### config.mk
export PLATFORM = ihp-sg13g2
export DESIGN_NAME = falafel_req_frontend
export DESIGN_NICKNAME = d
export VERILOG_FILES = /design/src/rtl/falafel_req_frontend.sv
export SDC_FILE = /design/constraint.sdc
export NUM_CORES = 1
export LEC_CHECK = 0
export ABC_AREA = 0
export BUFFER_PORTS_ARGS = -buffer_cell sg13g2_buf_2
export CAP_MARGIN = 15
export CORE_UTILIZATION = 60
export DETAILED_ROUTE_END_ITERATION = 8
export GPL_TIMING_DRIVEN = 0
export PLACE_DENSITY = 0.93
export SLEW_MARGIN = 25
export SYNTH_ARGS = -nofsm -noshare
export SYNTH_HDL_FRONTEND = slang
export SYNTH_SLANG_ARGS = --single-unit
### constraint.sdc
create_clock -name clk_i -period 5.7 [get_ports clk_i]
set_input_delay 0.855 -clock clk_i [delete_from_list [all_inputs] [get_ports clk_i]]
set_output_delay 0.855 -clock clk_i [all_outputs]
set_load 0.005 [all_outputs]
### src/rtl/falafel_req_frontend.sv
// falafel_req_frontend: message front end of the falafel allocator.
// Parses 2-word host requests (header + payload), owns the configuration
// register file (per-class free-list pointers, lock pointer, lock id) and
// dispatches aligned alloc / free commands to the allocator core.
// Register reads, alloc overflow and optional write acks return on rsp_*.
// Optional feature macro: FALAFEL_REG_WRITE_ACK_EN (register writes answer on rsp_*).
module falafel_req_frontend #(
    parameter int unsigned DATA_W      = 64,
    parameter int unsigned NUM_CLASSES = 4,
    parameter int unsigned ALIGN       = 64
) (
    input  logic                          clk_i,
    input  logic                          rst_ni,
    input  logic                          in_valid_i,
    output logic                          in_ready_o,
    input  logic [DATA_W-1:0]             in_data_i,
    output logic                          cmd_valid_o,
    input  logic                          cmd_ready_i,
    output logic                          cmd_free_o,
    output logic [7:0]                    cmd_id_o,
    output logic [DATA_W-1:0]             cmd_data_o,
    output logic [2:0]                    cmd_class_o,
    output logic                          rsp_valid_o,
    input  logic                          rsp_ready_i,
    output logic [7:0]                    rsp_id_o,
    output logic [DATA_W-1:0]             rsp_data_o,
    output logic [NUM_CLASSES*DATA_W-1:0] free_list_ptr_o,
    output logic [DATA_W-1:0]             lock_ptr_o,
    output logic [DATA_W-1:0]             lock_id_o,
    output logic [15:0]                   err_cnt_o
);

    localparam int unsigned       ALIGN_LG = $clog2(ALIGN);
    localparam logic [DATA_W-1:0] ALIGN_M1 = DATA_W'(ALIGN - 1);
    // Largest size that still aligns without wrapping: 2^DATA_W - ALIGN.
    localparam logic [DATA_W-1:0] MAX_SIZE = ~ALIGN_M1;

    localparam logic [3:0] OP_REG   = 4'd0;
    localparam logic [3:0] OP_ALLOC = 4'd1;
    localparam logic [3:0] OP_FREE  = 4'd2;

    typedef enum logic [1:0] {
        ST_IDLE    = 2'd0,
        ST_PAYLOAD = 2'd1,
        ST_CMD     = 2'd2,
        ST_RSP     = 2'd3
    } state_t;

    state_t state_q, state_d;

    // Latched header fields
    logic [3:0]  hdr_op_q;
    logic [7:0]  hdr_id_q;
    logic [15:0] hdr_addr_q;
    logic        hdr_wr_q;

    // Register file
    logic [NUM_CLASSES-1:0][DATA_W-1:0] free_q;
    logic [DATA_W-1:0]                  lock_ptr_q;
    logic [DATA_W-1:0]                  lock_id_q;
    logic [15:0]                        err_cnt_q;

    // Command / response holding registers
    logic              cmd_free_q, cmd_free_d;
    logic [7:0]        cmd_id_q;
    logic [DATA_W-1:0] cmd_data_q, cmd_data_d;
    logic [2:0]        cmd_class_q, cmd_class_d;
    logic [7:0]        rsp_id_q;
    logic [DATA_W-1:0] rsp_data_q, rsp_data_d;

    // Decode / datapath signals
    logic [NUM_CLASSES-1:0] sel_fl;
    logic                   sel_lptr, sel_lid, addr_hit;
    logic [DATA_W-1:0]      rd_data;
    logic [DATA_W-1:0]      size_pad, aligned, blocks;
    logic [2:0]             alloc_class;
    logic                   class_found;
    logic                   alloc_ovf;
    logic                   cmd_load, rsp_load, reg_wr, err_inc;

    // Register address decode and read mux for the latched address
    always_comb begin
        sel_fl    = '0;
        sel_fl[0] = (hdr_addr_q == 16'h0010);
        for (int unsigned k = 1; k < NUM_CLASSES; k++) begin
            sel_fl[k] = (hdr_addr_q == 16'(32'h40 + 8 * (k - 1)));
        end
        sel_lptr = (hdr_addr_q == 16'h0018);
        sel_lid  = (hdr_addr_q == 16'h0020);
        addr_hit = (|sel_fl) | sel_lptr | sel_lid;
        rd_data  = '0;
        if (sel_lptr) rd_data = lock_ptr_q;
        if (sel_lid)  rd_data = lock_id_q;
        for (int unsigned k = 0; k < NUM_CLASSES; k++) begin
            if (sel_fl[k]) rd_data = free_q[k];
        end
    end

    // Alloc size alignment, size-class selection and overflow detection
    always_comb begin
        size_pad    = (in_data_i < DATA_W'(ALIGN)) ? DATA_W'(ALIGN) : in_data_i;
        aligned     = (size_pad + ALIGN_M1) & ~ALIGN_M1;
        blocks      = aligned >> ALIGN_LG;
        alloc_class = 3'(NUM_CLASSES - 1);
        class_found = 1'b0;
        // Smallest c with 2^c >= blocks, i.e. ceil_log2, saturating at the last class.
        for (int unsigned c = 0; c + 1 < NUM_CLASSES; c++) begin
            if (!class_found && (blocks <= (DATA_W'(1) << c))) begin
                alloc_class = 3'(c);
                class_found = 1'b1;
            end
        end
        alloc_ovf = (in_data_i > MAX_SIZE);
    end

    // FSM next-state and per-message actions
    always_comb begin
        state_d     = state_q;
        cmd_load    = 1'b0;
        rsp_load    = 1'b0;
        reg_wr      = 1'b0;
        err_inc     = 1'b0;
        cmd_free_d  = 1'b0;
        cmd_data_d  = '0;
        cmd_class_d = '0;
        rsp_data_d  = '0;
        unique case (state_q)
            ST_IDLE: begin
                if (in_valid_i) state_d = ST_PAYLOAD;
            end
            ST_PAYLOAD: begin
                if (in_valid_i) begin
                    state_d = ST_IDLE;
                    case (hdr_op_q)
                        OP_REG: begin
                            if (hdr_wr_q) begin
                                reg_wr  = addr_hit;
                                err_inc = !addr_hit;
`ifdef FALAFEL_REG_WRITE_ACK_EN
                                rsp_load   = 1'b1;
                                rsp_data_d = addr_hit ? in_data_i : '0;
                                state_d    = ST_RSP;
`endif
                            end else begin
                                rsp_load   = 1'b1;
                                rsp_data_d = rd_data;
                                err_inc    = !addr_hit;
                                state_d    = ST_RSP;
                            end
                        end
                        OP_ALLOC: begin
                            if (alloc_ovf) begin
                                rsp_load = 1'b1;
                                err_inc  = 1'b1;
                                state_d  = ST_RSP;
                            end else begin
                                cmd_load    = 1'b1;
                                cmd_data_d  = aligned;
                                cmd_class_d = alloc_class;
                                state_d     = ST_CMD;
                            end
                        end
                        OP_FREE: begin
                            if (in_data_i == '0) begin
                                err_inc = 1'b1;
                            end else begin
                                cmd_load   = 1'b1;
                                cmd_free_d = 1'b1;
                                cmd_data_d = in_data_i;
                                state_d    = ST_CMD;
                            end
                        end
                        default: err_inc = 1'b1;
                    endcase
                end
            end
            ST_CMD: begin
                if (cmd_ready_i) state_d = ST_IDLE;
            end
            ST_RSP: begin
                if (rsp_ready_i) state_d = ST_IDLE;
            end
            default: state_d = ST_IDLE;
        endcase
    end

    // State register
    always_ff @(posedge clk_i or negedge rst_ni) begin
        if (!rst_ni) state_q <= ST_IDLE;
        else         state_q <= state_d;
    end

    // Header latch, register file, holding registers and error counter
    always_ff @(posedge clk_i or negedge rst_ni) begin
        if (!rst_ni) begin
            hdr_op_q    <= '0;
            hdr_id_q    <= '0;
            hdr_addr_q  <= '0;
            hdr_wr_q    <= 1'b0;
            free_q      <= '0;
            lock_ptr_q  <= '0;
            lock_id_q   <= '0;
            err_cnt_q   <= '0;
            cmd_free_q  <= 1'b0;
            cmd_id_q    <= '0;
            cmd_data_q  <= '0;
            cmd_class_q <= '0;
            rsp_id_q    <= '0;
            rsp_data_q  <= '0;
        end else begin
            if (state_q == ST_IDLE && in_valid_i) begin
                hdr_op_q   <= in_data_i[3:0];
                hdr_id_q   <= in_data_i[11:4];
                hdr_addr_q <= in_data_i[27:12];
                hdr_wr_q   <= in_data_i[28];
            end
            if (reg_wr) begin
                if (sel_lptr) lock_ptr_q <= in_data_i;
                if (sel_lid)  lock_id_q  <= in_data_i;
                for (int unsigned k = 0; k < NUM_CLASSES; k++) begin
                    if (sel_fl[k]) free_q[k] <= in_data_i;
                end
            end
            if (err_inc && err_cnt_q != 16'hFFFF) err_cnt_q <= err_cnt_q + 16'd1;
            if (cmd_load) begin
                cmd_free_q  <= cmd_free_d;
                cmd_id_q    <= hdr_id_q;
                cmd_data_q  <= cmd_data_d;
                cmd_class_q <= cmd_class_d;
            end
            if (rsp_load) begin
                rsp_id_q   <= hdr_id_q;
                rsp_data_q <= rsp_data_d;
            end
        end
    end

    assign in_ready_o      = (state_q == ST_IDLE) || (state_q == ST_PAYLOAD);
    assign cmd_valid_o     = (state_q == ST_CMD);
    assign rsp_valid_o     = (state_q == ST_RSP);
    assign cmd_free_o      = cmd_free_q;
    assign cmd_id_o        = cmd_id_q;
    assign cmd_data_o      = cmd_data_q;
    assign cmd_class_o     = cmd_class_q;
    assign rsp_id_o        = rsp_id_q;
    assign rsp_data_o      = rsp_data_q;
    assign free_list_ptr_o = free_q;
    assign lock_ptr_o      = lock_ptr_q;
    assign lock_id_o       = lock_id_q;
    assign err_cnt_o       = err_cnt_q;

endmodule

After elaboration in Yosys (flattened, before gate mapping)
Cells that the tools add are included.
Storage, ports and cells
  flip-flop bits (word level): 579
  input port bits: 69
  output and inout port bits: 551
  word-level logic and storage cells: 117
Cells by class
  add/sub/neg operators: 2
  magnitude comparators: 5
  equality and inequality tests: 16
  multiplexer cells: 55
  bitwise operators: 2
  reduce and logical (&&, ||, !) cells: 19
Operators with widths (number)
  $mux W64: 15
  $pmux W64 S2: 1
  $add A64 B6 Y64 const B: 1
  $gt A64 B64 Y1 const B: 1
  $logic_not A64 Y1: 1
  $lt A64 B7 Y1 const B: 1
  $le A58 B1 Y1 const B: 1
  $le A58 B2 Y1 const B: 1
  $le A58 B3 Y1 const B: 1
  $eq A16 B7 Y1 const B: 3
  $eq A16 B5 Y1 const B: 2
  $mux W1: 21
  $mux W3: 6
  $add A16 B1 Y16 const B: 1
  $eq A16 B6 Y1 const B: 1
  $ne A16 B16 Y1 const B: 1
  $mux W2: 7
  $reduce_and A2 Y1: 6
  $pmux W2 S4: 1
  $pmux W2 S3: 1
  $eq A2 B2 Y1 const B: 2
  $eq A4 B1 Y1 const B: 1
  $eq A4 B2 Y1 const B: 1
  $logic_and A1 B1 Y1: 4
  12 further kinds: 18

Longest topological paths before layout
Gate-level depths: netlist of run 1.
  depth in word-level cells: 15
  mapped depth: 14

Worst setup path after synthesis of run 1
No wires, ideal clock.
  path kind: in2reg
  start: input port in_data_i[17]
  end: register rsp_id_q[1] (netlist: rsp_id_o[1])
  setup time: 0.118 ns
  data arrival time: 2.359 ns
  slack: 3.224 ns
  cell stages on the path: 14
  cells stage by stage: buf_8 > nand4_1 > buf_4 > or4_1 > buf_4 > or4_1 > buf_1 > nor3_2 > nand2_1 > a21o_1 > or2_1 > buf_4 > buf_2 > mux2_1
Between the ends
  cells in the longest elaborated chain, start to end: 5
Ends and longest elaborated chain
  start: declaration: line 16  | input logic [DATA_W-1:0] in_data_i,
  $gt A64 B64 Y1: line 113  | alloc_ovf = (in_data_i > MAX_SIZE);
  $mux W1: line 152  | if (alloc_ovf) begin
  $pmux W1 S2: line 134  | case (hdr_op_q)
  $mux W1: line 132  | if (in_valid_i) begin
  $mux W1: line 127  | unique case (state_q)
  end signal: assignment: line 232  | rsp_id_q <= hdr_id_q;
  end: declaration: line 68  | logic [7:0] rsp_id_q;
Every way passes these cells.
A chain may end at the register's enable or synchronous reset.

Worst setup path after layout of run 1
  start: input port in_data_i[44]
  end: register rsp_data_q[42] (netlist: rsp_data_o[42])
Between the ends
  cells in the longest elaborated chain, start to end: 5
Ends and longest elaborated chain
  $gt A64 B64 Y1: line 113
  $mux W1: line 152
  $pmux W1 S2: line 134
  $mux W1: line 132
  $mux W1: line 127
  end signal: assignment: line 233  | rsp_data_q <= rsp_data_d;
  end: declaration: line 69  | logic [DATA_W-1:0] rsp_data_q, rsp_data_d;
Every way passes these cells.

==> results of run 1 <==
[power by group through the flow]
stage	clock (mW)	combinational, mW	sequential (mW)
2_1_floorplan	0	0.526	6.17
3_3_place_gp	0	1.10	6.29
3_5_place_dp	0	1.22	6.20
4_1_cts	3.73	1.24	6.16
5_1_grt	3.87	1.34	6.19
6_report	3.77	1.27	6.17
[final timing paths]
check                                            end  slack (ps)  cells past startpoint
worst max-delay path                  rsp_data_o[42]        2320                     16
worst min-delay path                  cmd_data_o[13]         280                      2
worst max register to register        lock_ptr_o[25]        2820                     12
worst min register to register        cmd_data_o[13]         280                      2
max in group asynchronous       free_list_ptr_o[100]        3460                      7
min in group asynchronous              hdr_addr_q[9]        1270                      4
[logic make-up after synthesis]
family,share of synthesized area
compound gates,0.115
xor+xnor,0.00703
buf+inv,0.0562
flops,0.572
mux,0.152
other cells,0.000147
simple gates,0.0974
[metrics by stage]
step,instances,utilization
floorplan,2401,-
global placement,2981,0.673
detailed placement,3288,0.701
CTS,3386,0.755
global route,3386,0.755
finish,3386,0.755
[worst min-delay path: cells and delay by family, from the launching register on]
kind | cells | cell delay, ps
DFF | 1 | 180
and+or+nand+nor | 2 | 80
[metal layers]
| metal | GRT usage | vias up | wire, µm |
|---|---|---|---|
| Metal3 | 0.315 | 2282 | 72800 |
| Metal2 | 0.476 | 12904 | 74100 |
| Metal1 | - | 11032 | - |
| Metal5 | 0.00280 | - | 1810 |
| Metal4 | 0.0374 | 146 | 19400 |
[sequential cells by signal (all words and copies together) (netlist names)]
| register | flops |
|---|---|
| free_list_ptr_o | 256 |
| cmd_data_o | 64 |
| lock_id_o | 64 |
| lock_ptr_o | 64 |
| rsp_data_o | 64 |
| err_cnt_o | 16 |
| hdr_addr_q | 16 |
| cmd_id_o | 8 |
| hdr_id_q | 8 |
| rsp_id_o | 8 |
| hdr_op_q | 4 |
| cmd_class_o | 2 |
| state_q | 2 |
| cmd_free_o | 1 |
| hdr_wr_q | 1 |
[final cells by class]
| type | count | area (µm²) | share of cell area |
|---|---|---|---|
| buffer | 285 | 2500 | 0.0406 |
| clock buffer | 98 | 4450 | 0.0723 |
| inverter | 52 | 283 | 0.00460 |
| multi-input combinational | 1485 | 18400 | 0.300 |
| sequential | 578 | 28300 | 0.461 |
| tie | 1 | 7.26 | 0.000118 |
| timing repair buffer | 887 | 7490 | 0.122 |
[synthesized netlist by cell type (52+ instances only)]
cell type | instances | area [µm²]
buf_1 | 166 | 1200
mux2_1 | 415 | 7530
dfrbpq_1 | 578 | 28300
buf_2 | 93 | 844
nor2_1 | 101 | 733
a21oi_1 | 173 | 1570
a21o_1 | 86 | 1090
o21ai_1 | 89 | 807
a22oi_1 | 91 | 987
and2_1 | 87 | 789
inv_1 | 52 | 283
a221oi_1 | 87 | 1260
nand2_1 | 101 | 733
==> run_results.csv, run 1 <==
group,metric,value,unit
place,portBuffers,580,
cts,cts.sink_count,578,
run_status,status,"finished, violations left",
cts,cts_tree,"done",
cts,postCtsSetupBuffers,0,
detailed_routing,dr.pass1.iters,5,
synthesis,ys_seq_elements,578,
final_layout,drive_gt1_frac,0.241,
detailed_routing,antenna_left,0,
floorplan,std_cell_rows,75,
sta,finalSetupViolCount,0,
place,hpwl,132,mm
detailed_routing,wl_per_cell,49.7,µm
floorplan,dieHeight,322,µm
sta,timing.slew.headroom,0.768,
floorplan,start_util,0.609,
power_and_ir_drop,p_total,11.2,mW
cts,postCtsHoldBufs,0,
setup_path,rr_startpoint,"hdr_addr_q[6]",
sta,drv_slew,0,
cts,root_buffer,"buf_16",
worst_hold_path,hp-class,"register to register",
detailed_routing,vias_per_cell,7.79,
synthesis,synth_cell_types,34,
sta,tns,0,ps
detailed_routing,remaining_drc_errors,0,
power_and_ir_drop,p_sw_frac,0.198,
sta,fanout_violations,1,
setup_path,required,5900,ps
synthesis,avgSynthCellArea,20.6,µm²
grt,grt_max_degree,17,
sta,hold_viol,0,
power_and_ir_drop,vdd_drop_max,5.61,mV
setup_path,arrival,3580,ps
sta,fmax,296,MHz
synthesis,postSynthNetCount,2470,
power_and_ir_drop,intPower,8.99,mW
floorplan,core,0.0814,mm²
setup_path,start_kind,"primary input",
final_layout,layout_common_cells,"673 x buf_2, 578 x dfrbpq_1, 473 x buf_1",
grt,grt.total_usage,0.203,
cts,clk_pin_slew,30,ps
final_layout,final_nets,3449,
power_and_ir_drop,pwr-share-clk,0.336,
power_and_ir_drop,share_comb_of_total_power,0.113,
detailed_routing,via_count,26364,
place,place_congestion,0.615,
detailed_routing,drt_iter0_drc,3107,
setup_path,crit_start,"in_data_i[44]",
place,place_area,0.0570,mm²
sta,hold_ws,283,ps
final_layout,fillerInstances,3104,
synthesis,synthFlopType,"dfrbpq_1",
cts,insertion_delay,330,ps
run_status,violations,"fanout limit",
sta,layout_setup_ws,2320,ps
synthesis,synth_cells,2401,
power_and_ir_drop,p_leak,1760,nW
floorplan,dieArea,0.104,mm²
cts,ctsResizeCount,0,
grt,antenna_found_initial,0,
grt,grt_pass1_vias,24790,
final_layout,syn2layout_area_growth,24.1,%
setup_path,worstSetupPathType,"primary input to register",
setup_path,path_cells,"buf_4 -> buf_1 -> and4_1 -> buf_2 -> and4_1 -> nand4_1 -> buf_2 -> nor3_2 -> nand2_1 -> a21o_1 -> or2_1 -> buf_4 -> buf_1 -> buf_2 -> buf_1 -> a21o_1",
sta,worst_pin_slew,582,ps
final_layout,diodes,0,
flow_run,cap_violations,0,
power_and_ir_drop,pwr-share-seq,0.550,
setup_path,cp_slowest_cell,"buf_1",
final_layout,stdcell_area,0.0615,mm²
setup_path,critPathMaxFanout,8,
worst_hold_path,worstHoldStart,"cmd_data_o[13]",
synthesis,ys_seq_area_frac,0.572,
sta,finClkSkew,9.53,ps
grt,grt_overflow,0,
cts,cts_buffers,90,
floorplan,die_w,322,µm
setup_path,cp_slowest_stage_delay,370,ps
cts,htree_levels,4,
synthesis,syn-cell-area,0.0495,mm²
setup_path,path_buf_inv,8,
synthesis,yosys_warnings,1,
sta,min_period_over_period,0.593,
grt,grt_pass1_wl,232,mm
setup_path,crit_family,"buffers and inverters",
power_and_ir_drop,power_density,182,mW/mm²
place,dpl_worst_slack,2100,ps
sta,post-route-min-period,3380,ps
cts,cts_max_path_buffers,3,
sta,rsz0062_at_grt,"false",
floorplan,nWellTaps,0,
power_and_ir_drop,power_switching,2.22,mW
final_layout,final_common_cell,"buf_2",
setup_path,critPathCaptureType,"register",
floorplan,io_pins,620,
detailed_routing,wirelength,168,mm
No activity file was read; power rests on OpenSTA's default activity.
==> inputs of run 2 (changes only) <==
Settings changed: CORE_UTILIZATION 60 to 50, PLACE_DENSITY 0.93 to 0.82.
Clock period 5.7 ns to 2.9 ns, I/O delays scaled along.
==> run_results.csv, run 2 (synthesized netlist as in run 1, its figures left out) <==
group,metric,value,unit
grt,top_usage_layer,"Metal2",
power_and_ir_drop,p_leak,2720,nW
final_layout,layout_common_cells,"675 x buf_2, 578 x dfrbpq_1, 475 x buf_1",
setup_path,rr_startpoint,"hdr_addr_q[6]",
setup_path,crit_family,"buffers and inverters",
floorplan,nWellTaps,0,
sta,post-route-min-period,2780,ps
sta,timing.slew.headroom,0.767,
setup_path,path_cells,"buf_1 -> inv_1 -> buf_1 -> buf_1 -> and4_1 -> buf_1 -> buf_1 -> buf_1 -> buf_1 -> buf_1 -> a22oi_1 -> a21oi_1 -> a21o_1",
place,dpl_worst_slack,-253,ps
sta,layout_setup_ws,116,ps
floorplan,dieHeight,350,µm
sta,fanout_violations,1,
setup_path,crit_path_end,"rsp_data_o[26]",
final_layout,syn2layout_area_growth,24.2,%
sta,worst_pin_slew,584,ps
setup_path,cp_slowest_stage_delay,430,ps
setup_path,worstSetupPathType,"register to register",
cts,root_buffer,"buf_16",
floorplan,start_util,0.508,
power_and_ir_drop,vdd_drop_max,7.08,mV
run_status,status,"finished, violations left",
grt,grt_pass1_wl,226,mm
place,place_congestion,0.605,
cts,cts_tree,"done",
sta,fmax,359,MHz
setup_path,required,3120,ps
setup_path,arrival,3000,ps
cts,cts.sink_count,578,
floorplan,io_pins,620,
setup_path,reg2reg_slack,120,ps
detailed_routing,drt_iter0_drc,2265,
power_and_ir_drop,p_total,22.0,mW
cts,postCtsSetupBuffers,0,
detailed_routing,remaining_drc_errors,0,
final_layout,stdcell_area,0.0615,mm²
sta,min_period_over_period,0.960,
sta,finalSetupViolCount,0,
cts,cts_max_path_buffers,3,
flow_run,cap_violations,0,
grt,grt.total_usage,0.171,
place,place_area,0.0571,mm²
detailed_routing,dr.pass1.iters,5,
setup_path,crit_start,"hdr_addr_q[6]",
worst_hold_path,hp-class,"register to register",
sta,hold_viol,0,
detailed_routing,wirelength,166,mm
grt,metal4_usage,0.0166,
sta,rsz0062_at_grt,"false",
sta,hold_ws,282,ps
cts,clk_pin_slew,20,ps
grt,grt_pass1_vias,24045,
final_layout,largest_reg_flops,256,
setup_path,critPathCaptureType,"register",
final_layout,drive_gt1_frac,0.242,
final_layout,fillerInstances,4557,
setup_path,start_kind,"register",
final_layout,final_common_cell,"buf_2",
grt,antenna_found_initial,0,
setup_path,cp_common_cell,"buf_1",
final_layout,diodes,0,
grt,use_metal3,0.293,
sta,tns,0,ps
floorplan,core,0.0975,mm²
detailed_routing,wl_per_cell,49.1,µm
floorplan,std_cell_rows,82,
setup_path,r2r_end,"rsp_data_o[26]",
run_status,violations,"fanout limit",
grt,grt_max_degree,17,
place,hpwl,134,mm
floorplan,dieArea,0.122,mm²
grt,grt_overflow,0,
detailed_routing,antenna_left,0,
cts,htree_levels,4,
setup_path,cp_slowest_cell,"buf_1",
floorplan,die_w,350,µm
setup_path,worst-path-stages,13,
sta,finClkSkew,9.48,ps
cts,cts_buffers,90,
sta,drv_slew,0,
setup_path,worstRegToRegCells,13,
setup_path,path_buf_inv,9,
detailed_routing,via_count,24505,
setup_path,critPathMaxFanout,8,
grt,metal2_usage,0.378,
place,portBuffers,580,
power_and_ir_drop,power_density,358,mW/mm²
final_layout,final_nets,3453,
cts,insertion_delay,340,ps
detailed_routing,vias_per_cell,7.23,
-- run 2: cell count changes in the layout (fill, tap and decap cells not counted) --
| cell | before | now |
|---|---|---|
| buf_1 | 473 | 475 |
| buf_2 | 673 | 675 |
| nor4_1 | 33 | 31 |
| nor4_2 | 8 | 10 |
-- run 2: layout make-up --
type                            count  area [µm²]  area share
Sequential cell                   578       28300       0.460
Multi-Input combinational cell   1485       18400       0.300
Timing Repair Buffer              891        7520       0.122
Clock buffer                       98        4450      0.0723
Buffer                            285        2500      0.0406
Inverter                           52         283     0.00460
Tie cell                            1        7.26    0.000118
-- run 2: what timing repair did --
item / CTS / global route
hold buffers: 0 / 0
resized for setup: 1 / 3
setup endpoints to repair: 8 / 38
-- run 2: power by group --
| part | switching [mW] | internal (mW) |
|---|---|---|
| Combinational | 1.57 | 0.946 |
| Sequential | 0.301 | 11.8 |
| Clock | 2.50 | 4.90 |
-- run 2: worst min-delay path by stage --
stage,startpoint,to,slack [ps],cells past startpoint
4_1_cts,in_data_i[44],free_list_ptr_o[236],240,2
6_report,cmd_data_o[57],cmd_data_o[57],280,2
5_1_grt,in_data_i[3],lock_ptr_o[3],230,2
3_5_place_dp,cmd_data_o[40],cmd_data_o[40],280,2
3_3_place_gp,cmd_data_o[13],cmd_data_o[13],270,2
2_1_floorplan,cmd_data_o[13],cmd_data_o[13],270,2
-- run 2: through the flow --
step / util / instances
final: 0.631 / 3390
after global routing: 0.631 / 3390
after CTS: 0.631 / 3390
after detailed placement: 0.585 / 3292
after global placement: 0.562 / 2981
after floorplan: - / 2401
-- run 2: metal layers --
| layer | part of all wire | routed length [µm] |
|---|---|---|
| Metal2 | 0.44 | 73100 |
| Metal3 | 0.48 | 79300 |
| Metal4 | 0.074 | 12200 |
| Metal5 | 0.010 | 1690 |
-- run 2: worst reg2reg max path: stages, from the launching register on --
cell and delay, ps:
dfrbpq_1 160, buf_1 80, inv_1 60, buf_1 150, buf_1 430, and4_1 250, buf_1 100, buf_1 180
buf_1 430, buf_1 270, buf_1 240, a22oi_1 130, a21oi_1 100, a21o_1 90
==> inputs of run 3 (changes only) <==
Settings changed: ABC_AREA 0 to 1, CAP_MARGIN 15 to 20, PLACE_DENSITY 0.82 to 0.83.
==> run_results.csv, run 3 <==
group,metric,value,unit
grt,grt.total_usage,0.182,
final_layout,layout_common_cells,"848 x nand2_1, 614 x buf_2, 578 x dfrbpq_1",
detailed_routing,wirelength,175,mm
setup_path,start_kind,"register",
synthesis,synth-compound-area-share,0.146,
sta,min_period_over_period,0.983,
detailed_routing,antenna_left,0,
detailed_routing,vias_per_cell,7.02,
final_layout,drive_gt1_frac,0.221,
synthesis,avgSynthCellArea,16.7,µm²
synthesis,yosys_warnings,1,
cts,cts.sink_count,578,
synthesis,synth_area_leaders,"dfrbpq_1 58%, nand2_1 13%, o21ai_1 9.3%",
setup_path,cp_slowest_stage_delay,280,ps
synthesis,synthMuxAreaShare,0,
power_and_ir_drop,p_total,21.7,mW
floorplan,std_cell_rows,82,
final_layout,final_common_cell,"nand2_1",
grt,grt_overflow,0,
grt,antenna_found_initial,0,
grt,grt_pass1_wl,238,mm
synthesis,ys_seq_elements,578,
final_layout,largest_reg_flops,256,
sta,finClkSkew,11.0,ps
run_status,status,"finished, violations left",
synthesis,yosysMostFrequentCell,"nand2_1",
flow_run,cap_violations,0,
cts,cts_buffers,90,
setup_path,arrival,3060,ps
grt,metal2_usage,0.401,
detailed_routing,dr.pass1.iters,6,
final_layout,diodes,0,
setup_path,required,3110,ps
grt,metal4_usage,0.0283,
synthesis,synth_area_leader_cell,"dfrbpq_1",
detailed_routing,via_count,27162,
cts,htree_levels,4,
run_status,violations,"fanout limit",
place,portBuffers,568,
final_layout,final_nets,3931,
place,place_congestion,0.610,
grt,grt_max_degree,17,
grt,use_metal3,0.307,
synthesis,synth_cell_types,32,
synthesis,synth_common_cells,"848 x nand2_1, 578 x dfrbpq_1, 498 x o21ai_1, 164 x buf_1, 133 x a22oi_1",
synthesis,syn-cell-area,0.0486,mm²
cts,insertion_delay,340,ps
setup_path,critPathMaxFanout,8,
sta,fmax,351,MHz
sta,timing.slew.headroom,0.768,
power_and_ir_drop,power_density,359,mW/mm²
final_layout,syn2layout_area_growth,24.4,%
floorplan,dieHeight,347,µm
sta,drv_slew,0,
setup_path,path_cells,"or4_1 -> nor3_1 -> nand4_1 -> buf_1 -> nor2_1 -> buf_1 -> buf_4 -> buf_2 -> buf_4 -> buf_1 -> buf_4 -> a221oi_1 -> o21ai_1",
detailed_routing,drt_iter0_drc,2886,
power_and_ir_drop,vdd_drop_max,11.8,mV
cts,root_buffer,"buf_16",
floorplan,dieArea,0.120,mm²
synthesis,synth_top_area_frac,0.583,
detailed_routing,remaining_drc_errors,0,
sta,post-route-min-period,2850,ps
cts,cts_max_path_buffers,3,
worst_hold_path,hp-class,"register to register",
sta,worst_pin_slew,583,ps
setup_path,worstSetupPathType,"register to register",
cts,cts_tree,"done",
synthesis,synthFlopType,"dfrbpq_1",
floorplan,nWellTaps,0,
grt,grt_pass1_vias,25681,
place,hpwl,139,mm
floorplan,start_util,0.503,
sta,fanout_violations,1,
synthesis,synth_xor_xnor_area_share,0.00986,
floorplan,io_pins,620,
sta,finalSetupViolCount,0,
setup_path,cp_slowest_cell,"buf_4",
floorplan,die_w,347,µm
cts,clk_pin_slew,30,ps
power_and_ir_drop,p_leak,2700,nW
grt,top_usage_layer,"Metal2",
place,dpl_worst_slack,-786,ps
synthesis,postSynthNetCount,2982,
floorplan,core,0.0966,mm²
synthesis,synth_comb_area_leader,"simple AND/OR/NAND/NOR gates",
sta,hold_viol,0,
synthesis,synth_cells,2913,
synthesis,yosys.area_share.simple,0.194,
setup_path,critPathCaptureType,"register",
detailed_routing,wl_per_cell,45.2,µm
sta,layout_setup_ws,50.0,ps
synthesis,ys_seq_area_frac,0.583,
sta,hold_ws,285,ps
[run 3: metrics by stage]
step / area, µm² / utilization / instances / setup TNS (ps)
2_1_floorplan: 48600 / - / 2913 / 0
3_3_place_gp: 53800 / 0.557 / 3481 / -2580620
3_5_place_dp: 55800 / 0.578 / 3766 / -36150
4_1_cts: 60300 / 0.625 / 3864 / 0
5_1_grt: 60500 / 0.626 / 3868 / -0.211
6_report: 60500 / 0.626 / 3868 / 0
[run 3: kinds of logic (layout without fill, tap and decap cells)]
logic type,Yosys count,in the layout
buf+inv,379,1334
flops,578,578
other cells,1,1
xor+xnor,33,33
compound gates,717,717
simple gates,1205,1205
[run 3: power breakdown]
part,internal [mW],switching (mW)
registers,11.9,0.294
logic,0.793,1.38
clock network,4.90,2.48
[run 3: path summary, 6_finish.rpt]
check	from	end	slack [ps]	cells past startpoint
worst max-delay path	hdr_addr_q[14]	rsp_data_o[59]	50	13
worst min-delay path	cmd_data_o[6]	cmd_data_o[6]	290	2
worst max register to register	hdr_addr_q[14]	rsp_data_o[59]	50	13
worst min register to register	cmd_data_o[6]	cmd_data_o[6]	290	2
max in group asynchronous	rst_ni	lock_id_o[41]	900	7
min in group asynchronous	rst_ni	lock_ptr_o[2]	730	3
[run 3: what timing repair did]
| action | in CTS | in global routing |
|---|---|---|
| setup buffers | 0 | 4 |
| resized for setup | 21 | 20 |
| pin swaps | 0 | 3 |
| setup endpoints to repair | 72 | 134 |
| hold buffers | 0 | 0 |
[run 3: critical path: cells and delay by family, from the launching register on]
family	cells	cell delay, ps
AO/OA/AOI/OAI	2	310
buffers and inverters	7	1560
flip-flops	1	180
AND/OR/NAND/NOR	4	660
[run 3: routing by layer]
metal	share of wire	wire [µm]
Metal2	0.42	73800
Metal3	0.47	82200
Metal4	0.099	17300
Metal5	0.0079	1380
[run 3: final cells by class]
class	instances	area, µm²
fill	4766	36100
sequential	578	28300
multi-input combinational	1955	17000
timing repair buffer	857	7380
clock buffer	98	4450
buffer	240	2460
inverter	139	827
tie	1	7.26
